<file path="config.mk">
export PLATFORM = asap7
export DESIGN_NAME = cdc_tx_arbiter
export DESIGN_NICKNAME = d
export VERILOG_FILES = /design/src/rtl/cdc_tx_arbiter.sv
export SDC_FILE = /design/constraint.sdc
export NUM_CORES = 1
export LEC_CHECK = 0
export ABC_AREA = 1
export BUFFER_PORTS_ARGS = -buffer_cell BUFx2_ASAP7_75t_R
export CORE_MARGIN = 2.5
export CORE_UTILIZATION = 55
export CORNER = BC
export CTS_CLUSTER_SIZE = 28
export DETAILED_ROUTE_END_ITERATION = 16
export GPL_TIMING_DRIVEN = 0
export MAX_ROUTING_LAYER = M5
export PLACE_DENSITY = 0.82
export SYNTH_ARGS = -nofsm -noshare
export SYNTH_HDL_FRONTEND = slang
export SYNTH_SLANG_ARGS = --single-unit
export TNS_END_PERCENT = 10
</file>
<file path="constraint.sdc">
# times in ps, capacitances in fF
create_clock -name aclk -period 330 [get_ports aclk]
set_input_delay 16.5 -clock aclk [delete_from_list [all_inputs] [get_ports aclk]]
set_output_delay 16.5 -clock aclk [all_outputs]
set_load 5 [all_outputs]
</file>
<file path="src/rtl/cdc_tx_arbiter.sv">
// cdc_tx_arbiter: round-robin arbiter issuing one payload at a time into a CDC channel,
// waiting for the far-side ack with a sticky timeout flag.
module cdc_tx_arbiter #(
  parameter int DATA_W  = 8,
  parameter int NREQ    = 4,
  parameter int TIMEOUT = 255
) (
  input  logic                   aclk,
  input  logic                   arst_n,
  input  logic                   enable,
  input  logic [NREQ-1:0]        req_mask,
  input  logic [NREQ-1:0]        req_valid,
  input  logic [NREQ*DATA_W-1:0] req_data,
  output logic [NREQ-1:0]        req_ready,
  output logic [DATA_W-1:0]      cdc_data,
  output logic                   cdc_valid,
  input  logic                   cdc_ready,
  output logic [1:0]             grant_id,
  output logic                   busy,
  output logic [15:0]            xfer_cnt,
  output logic                   timeout_err,
  input  logic                   err_clr
);
  typedef enum logic [1:0] {IDLE = 2'd0, ISSUE = 2'd1, WAIT_ACK = 2'd2} state_t;
  localparam logic [7:0] TO = TIMEOUT[7:0];

  state_t              r_state, w_next;
  logic [1:0]          r_rr_ptr;
  logic [7:0]          r_tcnt;
  logic                r_first;
  logic [DATA_W-1:0]   r_cdc_data;
  logic                r_cdc_valid;
  logic [1:0]          r_grant_id;
  logic [15:0]         r_xfer_cnt;
  logic                r_err;

  logic [NREQ-1:0]     w_elig, w_rot;
  logic [1:0]          w_off, w_win;
  logic                w_grant, w_ack, w_set;
  logic [7:0]          w_tc_nxt;
  logic [DATA_W-1:0]   w_payload;

  // rotate eligibility so bit 0 is rr_ptr; first set bit is the winner offset
  assign w_elig    = req_valid & req_mask;
  assign w_rot     = NREQ'({w_elig, w_elig} >> r_rr_ptr);
  assign w_off     = w_rot[0] ? 2'd0 : w_rot[1] ? 2'd1 : w_rot[2] ? 2'd2 : 2'd3;
  assign w_win     = r_rr_ptr + w_off;
  assign w_payload = req_data[w_win*DATA_W +: DATA_W];
  assign w_grant   = (r_state == IDLE) && enable && cdc_ready && (|w_elig);
  // the first WAIT_ACK cycle still sees the pre-acceptance cdc_ready, so it is ignored
  assign w_ack     = (r_state == WAIT_ACK) && !r_first && cdc_ready;
  assign w_tc_nxt  = (r_tcnt == TO) ? TO : r_tcnt + 8'd1;
  assign w_set     = (r_state == WAIT_ACK) && !w_ack && (w_tc_nxt == TO);

  always_ff @(posedge aclk or negedge arst_n)
    if (!arst_n) r_state <= IDLE;
    else         r_state <= w_next;

  always_comb
    w_next = (r_state == IDLE)     ? (w_grant ? ISSUE : IDLE) :
             (r_state == ISSUE)    ? WAIT_ACK :
             (r_state == WAIT_ACK) ? (w_ack ? IDLE : WAIT_ACK) : IDLE;

  always_comb begin
    req_ready = (w_grant && arst_n) ? ({{(NREQ-1){1'b0}}, 1'b1} << w_win) : '0;
    busy      = (r_state != IDLE);
  end

  always_ff @(posedge aclk or negedge arst_n)
    if (!arst_n) begin
      r_rr_ptr    <= '0;
      r_tcnt      <= '0;
      r_first     <= 1'b0;
      r_cdc_data  <= '0;
      r_cdc_valid <= 1'b0;
      r_grant_id  <= '0;
      r_xfer_cnt  <= '0;
      r_err       <= 1'b0;
    end else begin
      if (w_grant) begin
        r_cdc_data  <= w_payload;
        r_cdc_valid <= 1'b1;
        r_grant_id  <= w_win;
        r_rr_ptr    <= w_win + 2'd1;
        r_xfer_cnt  <= r_xfer_cnt + 16'd1;
      end
      if (r_state == ISSUE) begin
        r_cdc_valid <= 1'b0;
        r_tcnt      <= '0;
        r_first     <= 1'b1;
      end
      if (r_state == WAIT_ACK) begin
        r_first <= 1'b0;
        if (!w_ack) r_tcnt <= w_tc_nxt;
      end
      // a set wins over a simultaneous clear
      r_err <= w_set | (r_err & ~err_clr);
    end

  assign cdc_data    = r_cdc_data;
  assign cdc_valid   = r_cdc_valid;
  assign grant_id    = r_grant_id;
  assign xfer_cnt    = r_xfer_cnt;
  assign timeout_err = r_err;
endmodule
</file>
Word level (Yosys, flattened, before mapping) --
Index checks and enable logic that the tools add are counted.
Cells by class: $add $sub $neg 4, equality and inequality tests 4, shifts and indexed selects 3, mux-type cells 17, bitwise operators 4, reduce and logical (&&, ||, !) cells 15
Operator list (count):
- $mux W8 | 4
- $shiftx A32 B6 Y8 | 1
- $add A16 B1 Y16 const B | 1
- $eq A8 B8 Y1 const B | 2
- $mux W2 | 6
- $add A8 B1 Y8 const B | 1
- $logic_and A1 B1 Y1 | 8
- $shr A8 B2 Y3 | 1
- $mux W1 | 6
- $reduce_bool A2 Y1 | 3
- $and A4 B4 Y4 | 1
- $mux W4 | 1
- $reduce_or A4 Y1 | 1
- $shl A1 B2 Y4 const A | 1
- $add A2 B1 Y2 const B | 1
- $add A2 B2 Y2 | 1
- $eq A2 B1 Y1 const B | 1
- $eq A2 B2 Y1 const B | 1
- $logic_not A1 Y1 | 2
- $logic_not A2 Y1 | 1
- $and A1 B1 Y1 | 1
- $not A1 Y1 | 1
- $or A1 B1 Y1 | 1
Storage, ports and cells: bits in registers 41, input port bits 45, output and inout bits 33

Longest topological paths before layout --
Gate-level depths: netlist of the first run.
word-level depth 8, depth in mapped cells 13, gate-level depth less buffers 10

Least setup slack after synthesis of the first run --
OpenSTA, ideal clock, no wires.
path type register to output, from reg r_rr_ptr[1], to out req_ready[2], data arrival time 252.6 ps, required time 313.5 ps, setup slack 60.9 ps, stages on the path, launching flop included 10, buffers on the path 1, path through DFFASRHQNx1 -> INVx1 -> OAI21x1 -> NAND2x1 -> OAI21x1 -> NOR2x2 -> NOR2x2 -> BUFx3 -> NOR2x2 -> AND3x1
Between the ends: word-level cells in the longest chain between the ends 7
RTL lines:
- from (decl) | line 28 | logic [1:0] r_rr_ptr;
- from (signal assigned) | line 84 | r_rr_ptr <= w_win + 2'd1;
- $shr A8 B2 Y3 | line 45 | assign w_rot = NREQ'({w_elig, w_elig} >> r_rr_ptr);
- $mux W1 | line 46 | assign w_off = w_rot[0] ? 2'd0 : w_rot[1] ? 2'd1 : w_rot[2] ? 2'd2 : 2'd3;
- $mux W2 (2 in a row) | line 46
- $add A2 B2 Y2 * | line 47 | assign w_win = r_rr_ptr + w_off;
- $shl A1 B2 Y4 * | line 65 | req_ready = (w_grant && arst_n) ? ({{(NREQ-1){1'b0}}, 1'b1} << w_win) : '0;
- $mux W4 * | line 65
- to (decl) | line 14 | output logic [NREQ-1:0] req_ready,
Mark *: on every way between the ends. The rest lies on a longest branch, timed or not.

Final worst setup path of the first run --
from reg r_rr_ptr[0], to out req_ready[0]
Same word-level chain as after synthesis.

==> out/metrics.csv, run 1 <==
stage;metric;value;unit
run_status;outcome;finished, final reports clean;
timing;relative slew slack;0.513;
pwr;Gate power share;0.713;
yosys;Post-Synthesis Cells;324;
routing;Antenna Nets Post-Route;0;
yosys;share of the synthesized area in the top cell type;0.361;
grt;GRT Residual Overflow;0;
timing;Worst Tran Pin Value;156;ps
placed_design;Post-DP HPWL;756;µm
clock_network;Reg clk slew, reported paths;26;ps
worst_setup_path;Cell Chain, Critical Path;BUFx6f > BUFx12f > AOI21x1 > INVx2 > NAND2x2 > NAND2x1 > OAI21x1 > NOR2x2 > XNOR2x1 > BUFx6f > INVx1 > AND3x1 > BUFx2;
clock_network;CTS Buffer Depth;2;
pwr;Clock power frac;0.067;
timing;fin crit period;315;ps
routing;Pre-antenna DRT Iters;4;
worst_setup_path;Critical Path End Type;output port;
floorplan;core area;76.0;µm²
routing;WL per Instance;1.76;µm
grt;global-route wire length before repair;1430;µm
layout;ant diodes;0;
worst_setup_path;Crit path buffers/inverters;6;
floorplan;num rows;32;
pwr;leakage;0.0297;µW
clock_network;Worst-Skew Late Latency;39;ps
grt;number of global-route vias before repair;2962;
yosys;Cell variety after synth;35;
worst_setup_path;crit path DAT;299;ps
worst_setup_path;Req. time, crit path;314;ps
floorplan;Die Span Y;13.8;µm
timing;Hold Fails Final Rpt;0;
worst_setup_path;Crit path top cell by count;BUFx6f;
min_path;worst hold path class;in2reg;
timing;RSZ-0062 raised after global routing;no;
layout;share of cells above drive strength 1;0.372;
layout;Final Net Count;523;
routing;Vias;3279;
pwr;internal power;671;µW
yosys;Yosys top cell by area;DFFASRHQNx1;
clock_network;CTS H-tree lvls;2;
yosys;synthesized cell area;43.1;µm²
timing;setup tns final;0;ps
floorplan;Starting Density;0.566;
yosys;top cells by area, synth;DFFASRHQNx1 (36%), NAND2x1 (11%), AOI21x1 (8.1%);
timing;Layout Skew;2.92;ps
yosys;most common cell in the netlist;NAND2x1;
worst_setup_path;Crit Path Class;reg2out;
worst_setup_path;crit-path leading delay family;buffers and inverters;
worst_setup_path;setup slack, reg-to-reg;59;ps
yosys;Seq/Total Area, Yosys;0.361;
worst_setup_path;Max Fanout on Critical Path;10;
pwr;Seq pwr share;0.220;
pwr;Max VDD drop;0.00662;V
layout;Area Growth Syn to Fin;28.4;%
pwr;sw power;660;µW
yosys;Synth Register Bits;41;
routing;vias per cell;6.04;
timing;Max Fclk;3.17;GHz
yosys;Synth Area per Inst;0.133;µm²
yosys;Post-synth ARST share;1.00;
clock_network;CTS tree;built;
yosys;XOR/XNOR share of the synthesized area;0.0565;
routing;DRT iter0 DRCs;103;
pwr;PD cells;24100;nW/µm²
timing;Tcrit/Tclk final;0.955;
placed_design;pre-CTS WS;35.4;ps
yosys;Top FF cell, synth;DFFASRHQNx1;
timing;slack of the critical path;14.8;ps
placed_design;routability cong.;0.549;
yosys;Synth top cells by count;NAND2x1 (56), INVx1 (45), DFFASRHQNx1 (41), AOI21x1 (30), AO21x1 (22);
worst_setup_path;slowest cell on the critical path;DFFASRHQNx1;
grt;total track usage;0.0744;
clock_network;clk sink count;41;
yosys;compound-gate portion of the synthesized area;0.215;
timing;final number of setup-violating endpoints;0;
yosys;Simple-Gate Fraction of Synth Area;0.285;
pwr;sw frac;0.496;
grt;largest net degree at the start of global routing;45;
yosys;adder and majority gate portion of the synthesized area;0.00305;
clock_network;total CTS buffers;5;
floorplan;Die ar.;192;µm²
worst_setup_path;max incr delay on CP;45;ps
floorplan;I/O Pins;78;
job;max_cap viols;0;
yosys;largest family of logic cells by synthesized area;simple AND/OR/NAND/NOR gates;
timing;final hold slack;0.730;ps
worst_setup_path;Worst setup SP type;flop;
placed_design;PortBufs;77;
clock_network;clock root buffer;BUFx2;
timing;max-slew violation count;0;
yosys;Yosys warning total;1;
routing;DRC violations left;0;
floorplan;width of the die;13.8;µm
routing;final WL;954;µm
==> worst register-to-register path: cells and delay by family (launching register included) <==
family,cells,stage delay (ps)
flops,1,45
compound gates,4,58
buf+inv,5,78
simple gates,5,78
==> metal layers <==
metal / global-route usage / wire (µm) / share of wire
M7: - / 0 / 0
M6: - / 0 / 0
M5: 0.0307 / 71 / 0.074
M4: 0.0279 / 102 / 0.11
M3: 0.111 / 474 / 0.50
M2: 0.111 / 305 / 0.32
==> area by class of cell <==
cell class	instances	area (µm²)
multi-input cells	223	24.1
fillers	426	20.7
flip-flops and latches	41	15.5
repair buffers	108	8.09
inverters	48	2.19
well taps	64	1.87
tie cells	41	1.79
plain buffers	10	1.12
clock buffers	8	0.583
==> power by group through the flow <==
stage	clock network [µW]	registers (µW)	logic, µW
2_1_floorplan	0	294	731
3_3_place_gp	0	299	848
3_5_place_dp	0	300	856
4_1_cts	91.4	295	859
5_1_grt	97.3	297	988
6_report	89.6	292	949
==> sequential cells by signal, indices dropped and copies added (netlist names) <==
register	count
r_first	1
r_rr_ptr	2
grant_id	2
cdc_data	8
r_state	2
r_tcnt	8
cdc_valid	1
timeout_err	1
xfer_cnt	16
==> through the flow <==
step | instances | power, µW | instance area [µm²] | util
4_1_cts | 515 | 1250 | 53.0 | 0.697
2_1_floorplan | 364 | 1020 | 44.8 | -
6_report | 543 | 1330 | 55.3 | 0.727
5_1_grt | 543 | 1380 | 55.3 | 0.727
3_5_place_dp | 505 | 1160 | 52.3 | 0.688
3_3_place_gp | 505 | 1150 | 52.3 | 0.688
==> cells in the final DEF (no fill, tap or decap), types with 3 or more instances in the layout <==
cell type and count:
NOR2x2 3, DFFASRHQNx1 41, AO21x1 22, AO32x1 3, INVx1 44, NAND3x1 9
NAND2x2 3, NAND2x1 56, NOR3x1 3, AND4x1 3, OA21x2 7, OAI21x1 19
NOR2x1 10, BUFx3 16, AND2x2 19, OAI22x1 3, INVx2 3, AND3x1 7
TIEHIx1 41, OR4x1 5, BUFx2 106, XOR2x2 12, AOI21x1 30
==> what timing repair did <==
action / in CTS / in global routing
endpoints found under the setup margin: 1 / 3
endpoints found under the hold margin: 1 / 12
cloned: 0 / 0
hold buffers: 2 / 14
pin swaps: 0 / 1
setup buffers: 0 / 15
resized for setup: 1 / 1
==> logic make-up after synthesis <==
| kind of cell | after synthesis |
|---|---|
| other | 1 |
| adder cells (fa/ha/maj) | 1 |
| flip-flops | 41 |
| AO/OA/AOI/OAI | 85 |
| AND/OR/NAND/NOR | 122 |
| XOR/XNOR | 15 |
| buffers and inverters | 59 |
==> worst paths after layout <==
path                                          from                      end  cells after the start
max                        r_rr_ptr[0]$_DFFE_PN0P_             req_ready[0]                     13
min                                   req_data[19]  cdc_data[3]$_DFFE_PN0P_                      5
max reg2reg                r_rr_ptr[0]$_DFFE_PN0P_  cdc_data[5]$_DFFE_PN0P_                     14
min reg2reg                  timeout_err$_DFF_PN0_    timeout_err$_DFF_PN0_                      1
max in group asynchronous                   arst_n  cdc_data[0]$_DFFE_PN0P_                      2
min in group asynchronous                   arst_n    timeout_err$_DFF_PN0_                      2
Power figures use the tool's default switching activity.
==> run 2: changes to the inputs <==
Settings changed: PLACE_DENSITY 0.82 to 0.81, REMOVE_ABC_BUFFERS set to 1.
==> run 2 against run 1 <==
  * The run now ends with hold timing unresolved
  * Clock power is 5.7% higher
  * Final area fell by 4.5%
  * Via count is 3.1% lower
  * Setup slack lost 6.9 ps
==> out/metrics.csv, run 2 (synthesis results as in run 1) <==
stage;metric;value;unit
placed_design;Placed Cells incl. Taps;494;
routing;Vias;3177;
routing;final WL;921;µm
timing;Worst Tran Pin Value;152;ps
worst_setup_path;Worst setup startpoint;r_rr_ptr[1]$_DFFE_PN0P_;
pwr;total power;1230;µW
min_path;worst hold path class;in2async;
layout;Final Non-Filler Cells;509;
placed_design;Post-DP HPWL;742;µm
worst_setup_path;max incr delay on CP;61;ps
worst_setup_path;Critical Path End Type;output port;
pwr;PD cells;23400;nW/µm²
timing;Max Fclk;3.10;GHz
routing;WL per Instance;1.81;µm
worst_setup_path;Max Fanout on Critical Path;11;
floorplan;Starting Density;0.566;
timing;Hold Fails Final Rpt;2;
layout;share of cells above drive strength 1;0.328;
worst_setup_path;Req. time, crit path;314;ps
floorplan;num rows;32;
worst_setup_path;slowest cell on the critical path;DFFASRHQNx1;
routing;vias per cell;6.24;
floorplan;core area;76.0;µm²
routing;DRT iter0 DRCs;48;
clock_network;CTS tree;built;
layout;Final Net Count;490;
clock_network;CTS Buffer Depth;2;
routing;Pre-antenna DRT Iters;4;
clock_network;CTS H-tree lvls;2;
timing;Layout Skew;3.41;ps
timing;Tcrit/Tclk final;0.976;
layout;max reg flops;16;
clock_network;Worst-Skew Late Latency;39;ps
pwr;Max VDD drop;0.00617;V
floorplan;Die ar.;192;µm²
layout;fillers;407;
worst_setup_path;Reg-to-Reg Start;r_state[1]$_DFF_PN0_;
run_status;outcome;complete, but fails checks;
clock_network;clock root buffer;BUFx2;
layout;Area Growth Syn to Fin;22.7;%
floorplan;Die Span Y;13.8;µm
worst_setup_path;crit path DAT;306;ps
routing;DRC violations left;0;
worst_setup_path;Crit path buffers/inverters;3;
grt;largest net degree at the start of global routing;45;
timing;final number of setup-violating endpoints;0;
layout;ant diodes;0;
worst_setup_path;crit-path leading delay family;simple AND/OR/NAND/NOR gates;
layout;most frequent cells in the layout;BUFx2 (84), NAND2x1 (54), INVx1 (44);
grt;global-route wire length before repair;1460;µm
clock_network;Reg clk slew, reported paths;25;ps
clock_network;clk sink count;41;
pwr;leakage;0.0278;µW
worst_setup_path;Crit path top cell by count;OAI21x1;
clock_network;total CTS buffers;5;
worst_setup_path;Crit Path Class;reg2out;
timing;max-slew violation count;0;
job;max_cap viols;0;
routing;Antenna Nets Post-Route;0;
layout;commonest non-fill, non-tap cell in the layout;BUFx2;
placed_design;PortBufs;77;
worst_setup_path;Worst setup SP type;flop;
worst_setup_path;Cell Chain, Critical Path;INVx2 > OAI21x1 > NAND2x2 > OAI21x1 > NOR2x2 > XNOR2x2 > INVx1 > AND3x1 > BUFx2;
floorplan;I/O Pins;78;
floorplan;width of the die;13.8;µm
run_status;failing checks;hold timing;
grt;GRT Residual Overflow;0;
grt;total track usage;0.0747;
placed_design;routability cong.;0.634;
timing;fin crit period;322;ps
timing;RSZ-0062 raised after global routing;yes;
timing;relative slew slack;0.524;
timing;final hold slack;-0.796;ps
grt;number of global-route vias before repair;2953;
run 2: what timing repair did:
action	4_1_cts	5_1_grt
hold buffers	2	0
gates cloned	0	1
hold endpoints to repair	1	0
setup buffers	3	2
gates resized for setup	8	0
pin swaps	4	2
endpoints found under the setup margin	19	2
run 2: final cells by class:
| type | instances | area, µm² | area share |
|---|---|---|---|
| Tie cell | 41 | 1.79 | 0.0339 |
| Sequential cell | 41 | 15.5 | 0.294 |
| Tap cell | 64 | 1.87 | 0.0353 |
| Timing Repair Buffer | 84 | 6.44 | 0.122 |
| Multi-Input combinational cell | 224 | 24.4 | 0.462 |
| Clock buffer | 7 | 0.612 | 0.0116 |
| Inverter | 48 | 2.19 | 0.0414 |
run 2: metal layers:
| metal | global-route usage | routed length (µm) | vias up |
|---|---|---|---|
| M6 | - | 0 | 0 |
| M7 | - | 0 | - |
| M5 | 0.0189 | 42 | 0 |
| M3 | 0.106 | 418 | 196 |
| M1 | - | - | 1246 |
| M4 | 0.0521 | 170 | 39 |
| M2 | 0.107 | 290 | 1696 |
run 2: path summary, 6_finish.rpt:
check	endpoint	slack (ps)	cells past startpoint
setup / recovery	req_ready[0]	8	9
hold / removal	xfer_cnt[8]$_DFFE_PN0P_	-0.8	1
setup reg to reg	xfer_cnt[10]$_DFFE_PN0P_	19	7
hold reg to reg	r_tcnt[4]$_DFF_PN0_	39	1
max in group asynchronous	r_tcnt[4]$_DFF_PN0_	298	1
min in group aclk	cdc_data[4]$_DFFE_PN0P_	0.9	5
run 2: worst reg2reg max path: stages, from the launching register on:
cell and delay, ps:
DFFASRHQNx1 59, AND4x1 28, NAND2x2 54, INVx1 57, NAND2x1 39, OR4x1 23, NOR2x1 12, XOR2x2 26
run 2: power breakdown:
group	internal, µW	switching (µW)	leakage (µW)	total [µW]
registers	244	51.3	0.00459	295
logic	314	531	0.0228	845
clock network	38.0	56.7	0.000413	94.7
total	595	639	0.0278	1230
run 2: through the flow:
stage / area (µm²) / setup TNS, ps / hold WS [ps] / utilization / setup WS, ps
finish: 52.8 / 0 / -0.796 / 0.695 / 7.89
global route: 52.8 / -3.23 / 0.0467 / 0.695 / -3.23
CTS: 52.5 / -7.32 / 0.305 / 0.690 / -7.11
detailed placement: 51.1 / -358 / 24.2 / 0.672 / -37.2
global placement: 51.1 / -322 / 24.1 / 0.672 / -33.9
floorplan: 43.6 / -1.10 / -0.403 / - / -1.10
==> run 3: changes to the inputs <==
Settings changed: REMOVE_ABC_BUFFERS 1 to unset.
==> run 3 against run 2 <==
  * Final area up 4.5%
  * Sequential share of layout area down 1.3 points
  * Highest routed layer unchanged
  * The flow now finishes without violations
  * Critical path type unchanged
  * Final cell count grew 6.3%
==> out/metrics.csv, run 3 (synthesis results as in run 1) <==
stage;metric;value;unit
run_status;outcome;finished, final reports clean;
floorplan;num rows;32;
grt;GRT Residual Overflow;0;
worst_setup_path;Req. time, crit path;314;ps
grt;largest net degree at the start of global routing;45;
layout;commonest non-fill, non-tap cell in the layout;BUFx2;
placed_design;Post-DP HPWL;755;µm
routing;M3 wire length;436;µm
timing;Tcrit/Tclk final;0.966;
floorplan;I/O Pins;78;
routing;WL per Instance;1.73;µm
worst_setup_path;crit path DAT;302;ps
grt;total track usage;0.0758;
timing;Hold Fails Final Rpt;0;
worst_setup_path;Crit path buffers/inverters;4;
clock_network;CTS Buffer Depth;2;
routing;final WL;938;µm
routing;M4 WL;102;µm
routing;Vias;3243;
routing;M2 WL;323;µm
floorplan;Die Span Y;13.8;µm
worst_setup_path;Worst setup SP type;flop;
worst_setup_path;Crit Path Class;reg2out;
timing;final number of setup-violating endpoints;0;
timing;relative slew slack;0.518;
pwr;total power;1300;µW
layout;share of cells above drive strength 1;0.369;
clock_network;total CTS buffers;5;
grt;global-route wire length before repair;1460;µm
clock_network;Worst-Skew Late Latency;42;ps
worst_setup_path;Cell Chain, Critical Path;BUFx6f > BUFx12f > NAND2x1 > NAND2x1 > NAND2x1 > OAI21x1 > AOI21x1 > BUFx3 > NOR2x2 > NOR2x2 > AND3x1 > BUFx2;
timing;Max Fclk;3.14;GHz
min_path;worst hold path class;in2reg;
floorplan;core area;76.0;µm²
layout;multi-input logic area;24.1;µm²
timing;Layout Skew;4.43;ps
min_path;Hold Crit Depth;4;
routing;DRT iter0 DRCs;119;
placed_design;routability cong.;0.552;
floorplan;width of the die;13.8;µm
timing;max-slew violation count;0;
floorplan;Starting Density;0.566;
pwr;PD cells;23600;nW/µm²
worst_setup_path;worst-case reg-to-reg path depth;14;
clock_network;CTS H-tree lvls;2;
layout;fillers;446;
timing;fin crit period;319;ps
pwr;leakage;0.0296;µW
floorplan;Die ar.;192;µm²
timing;Worst Tran Pin Value;154;ps
clock_network;CTS tree;built;
routing;vias per cell;5.99;
clock_network;clk sink count;41;
pwr;Max VDD drop;0.00652;V
timing;final hold slack;1.55;ps
layout;register area;15.5;µm²
routing;DRC violations left;0;
grt;number of global-route vias before repair;3114;
layout;max reg flops;16;
placed_design;PortBufs;77;
clock_network;Reg clk slew, reported paths;28;ps
worst_setup_path;Max Fanout on Critical Path;11;
clock_network;clock root buffer;BUFx2;
worst_setup_path;WP depth;12;
routing;Pre-antenna DRT Iters;3;
layout;most frequent cells in the layout;BUFx2 (109), NAND2x1 (56), INVx1 (44);
routing;Antenna Nets Post-Route;0;
worst_setup_path;Crit path top cell by count;NAND2x1;
layout;Final Net Count;521;
job;max_cap viols;0;
layout;Area Growth Syn to Fin;28.2;%
layout;Final Util;0.726;
worst_setup_path;slowest cell on the critical path;DFFASRHQNx1;
worst_setup_path;Critical Path End Type;output port;
worst_setup_path;max incr delay on CP;46;ps
worst_setup_path;crit-path leading delay family;simple AND/OR/NAND/NOR gates;
layout;ant diodes;0;
timing;setup tns final;0;ps
## run 3: changes by cell type in the layout (fill, tap and decap cells not counted), sizes merged
cell,delta
BUF,+31
XNOR2,-1
INV,+2
## run 3: layout make-up
class	count	area share
Sequential cell	41	0.282
Multi-Input combinational cell	223	0.437
Tap cell	64	0.0338
Clock buffer	6	0.0108
Tie cell	41	0.0325
Buffer	10	0.0203
Timing Repair Buffer	106	0.142
Inverter	48	0.0396
Clock inverter	2	0.00264
## run 3: tightest hold or removal path, stage by stage
cell     delay, ps
BUFx2           11
NAND2x1          7
AO21x1          14
AOI21x1          8
## run 3: final timing paths
| check | slack [ps] | startpoint | endpoint |
|---|---|---|---|
| worst min register to register | 40 | r_tcnt[4]$_DFF_PN0_ | r_tcnt[4]$_DFF_PN0_ |
| worst max-delay path | 11 | r_rr_ptr[0]$_DFFE_PN0P_ | req_ready[2] |
| min in group asynchronous | 3 | arst_n | r_tcnt[0]$_DFF_PN0_ |
| max in group asynchronous | 287 | arst_n | xfer_cnt[13]$_DFFE_PN0P_ |
| worst max register to register | 48 | r_rr_ptr[0]$_DFFE_PN0P_ | cdc_data[1]$_DFFE_PN0P_ |
| worst min-delay path | 2 | req_data[8] | cdc_data[0]$_DFFE_PN0P_ |
## run 3: repair_timing
action / in CTS / in global routing
setup endpoints to repair: 1 / 3
gates resized for setup: 1 / 1
pin swaps: 0 / 1
hold buffers: 17 / 5
setup buffers: 1 / 6
endpoints found under the hold margin: 14 / 4
## run 3: metrics by stage
step,area [µm²],instances,worst slack (ps)
after detailed placement,52.3,505,36.8
after floorplan,44.8,364,60.9
after CTS,54.4,531,0.452
after global placement,52.3,505,37.0
final,55.2,541,11.1
after global routing,55.2,541,-0.346
## run 3: per-layer routing
layer  vias up  GRT usage  part of all wire
M7           -          -                 0
M6           0          -                 0
M5           0     0.0319             0.080
M4          50     0.0329              0.11
M3         147      0.108              0.46
M2        1736      0.115              0.34
M1        1310          -                 -
## run 3: report_power, final
group          switching (µW)  internal (µW)
sequential               48.8            244
clock                    64.6           44.5
combinational             543            356
total                     657            644
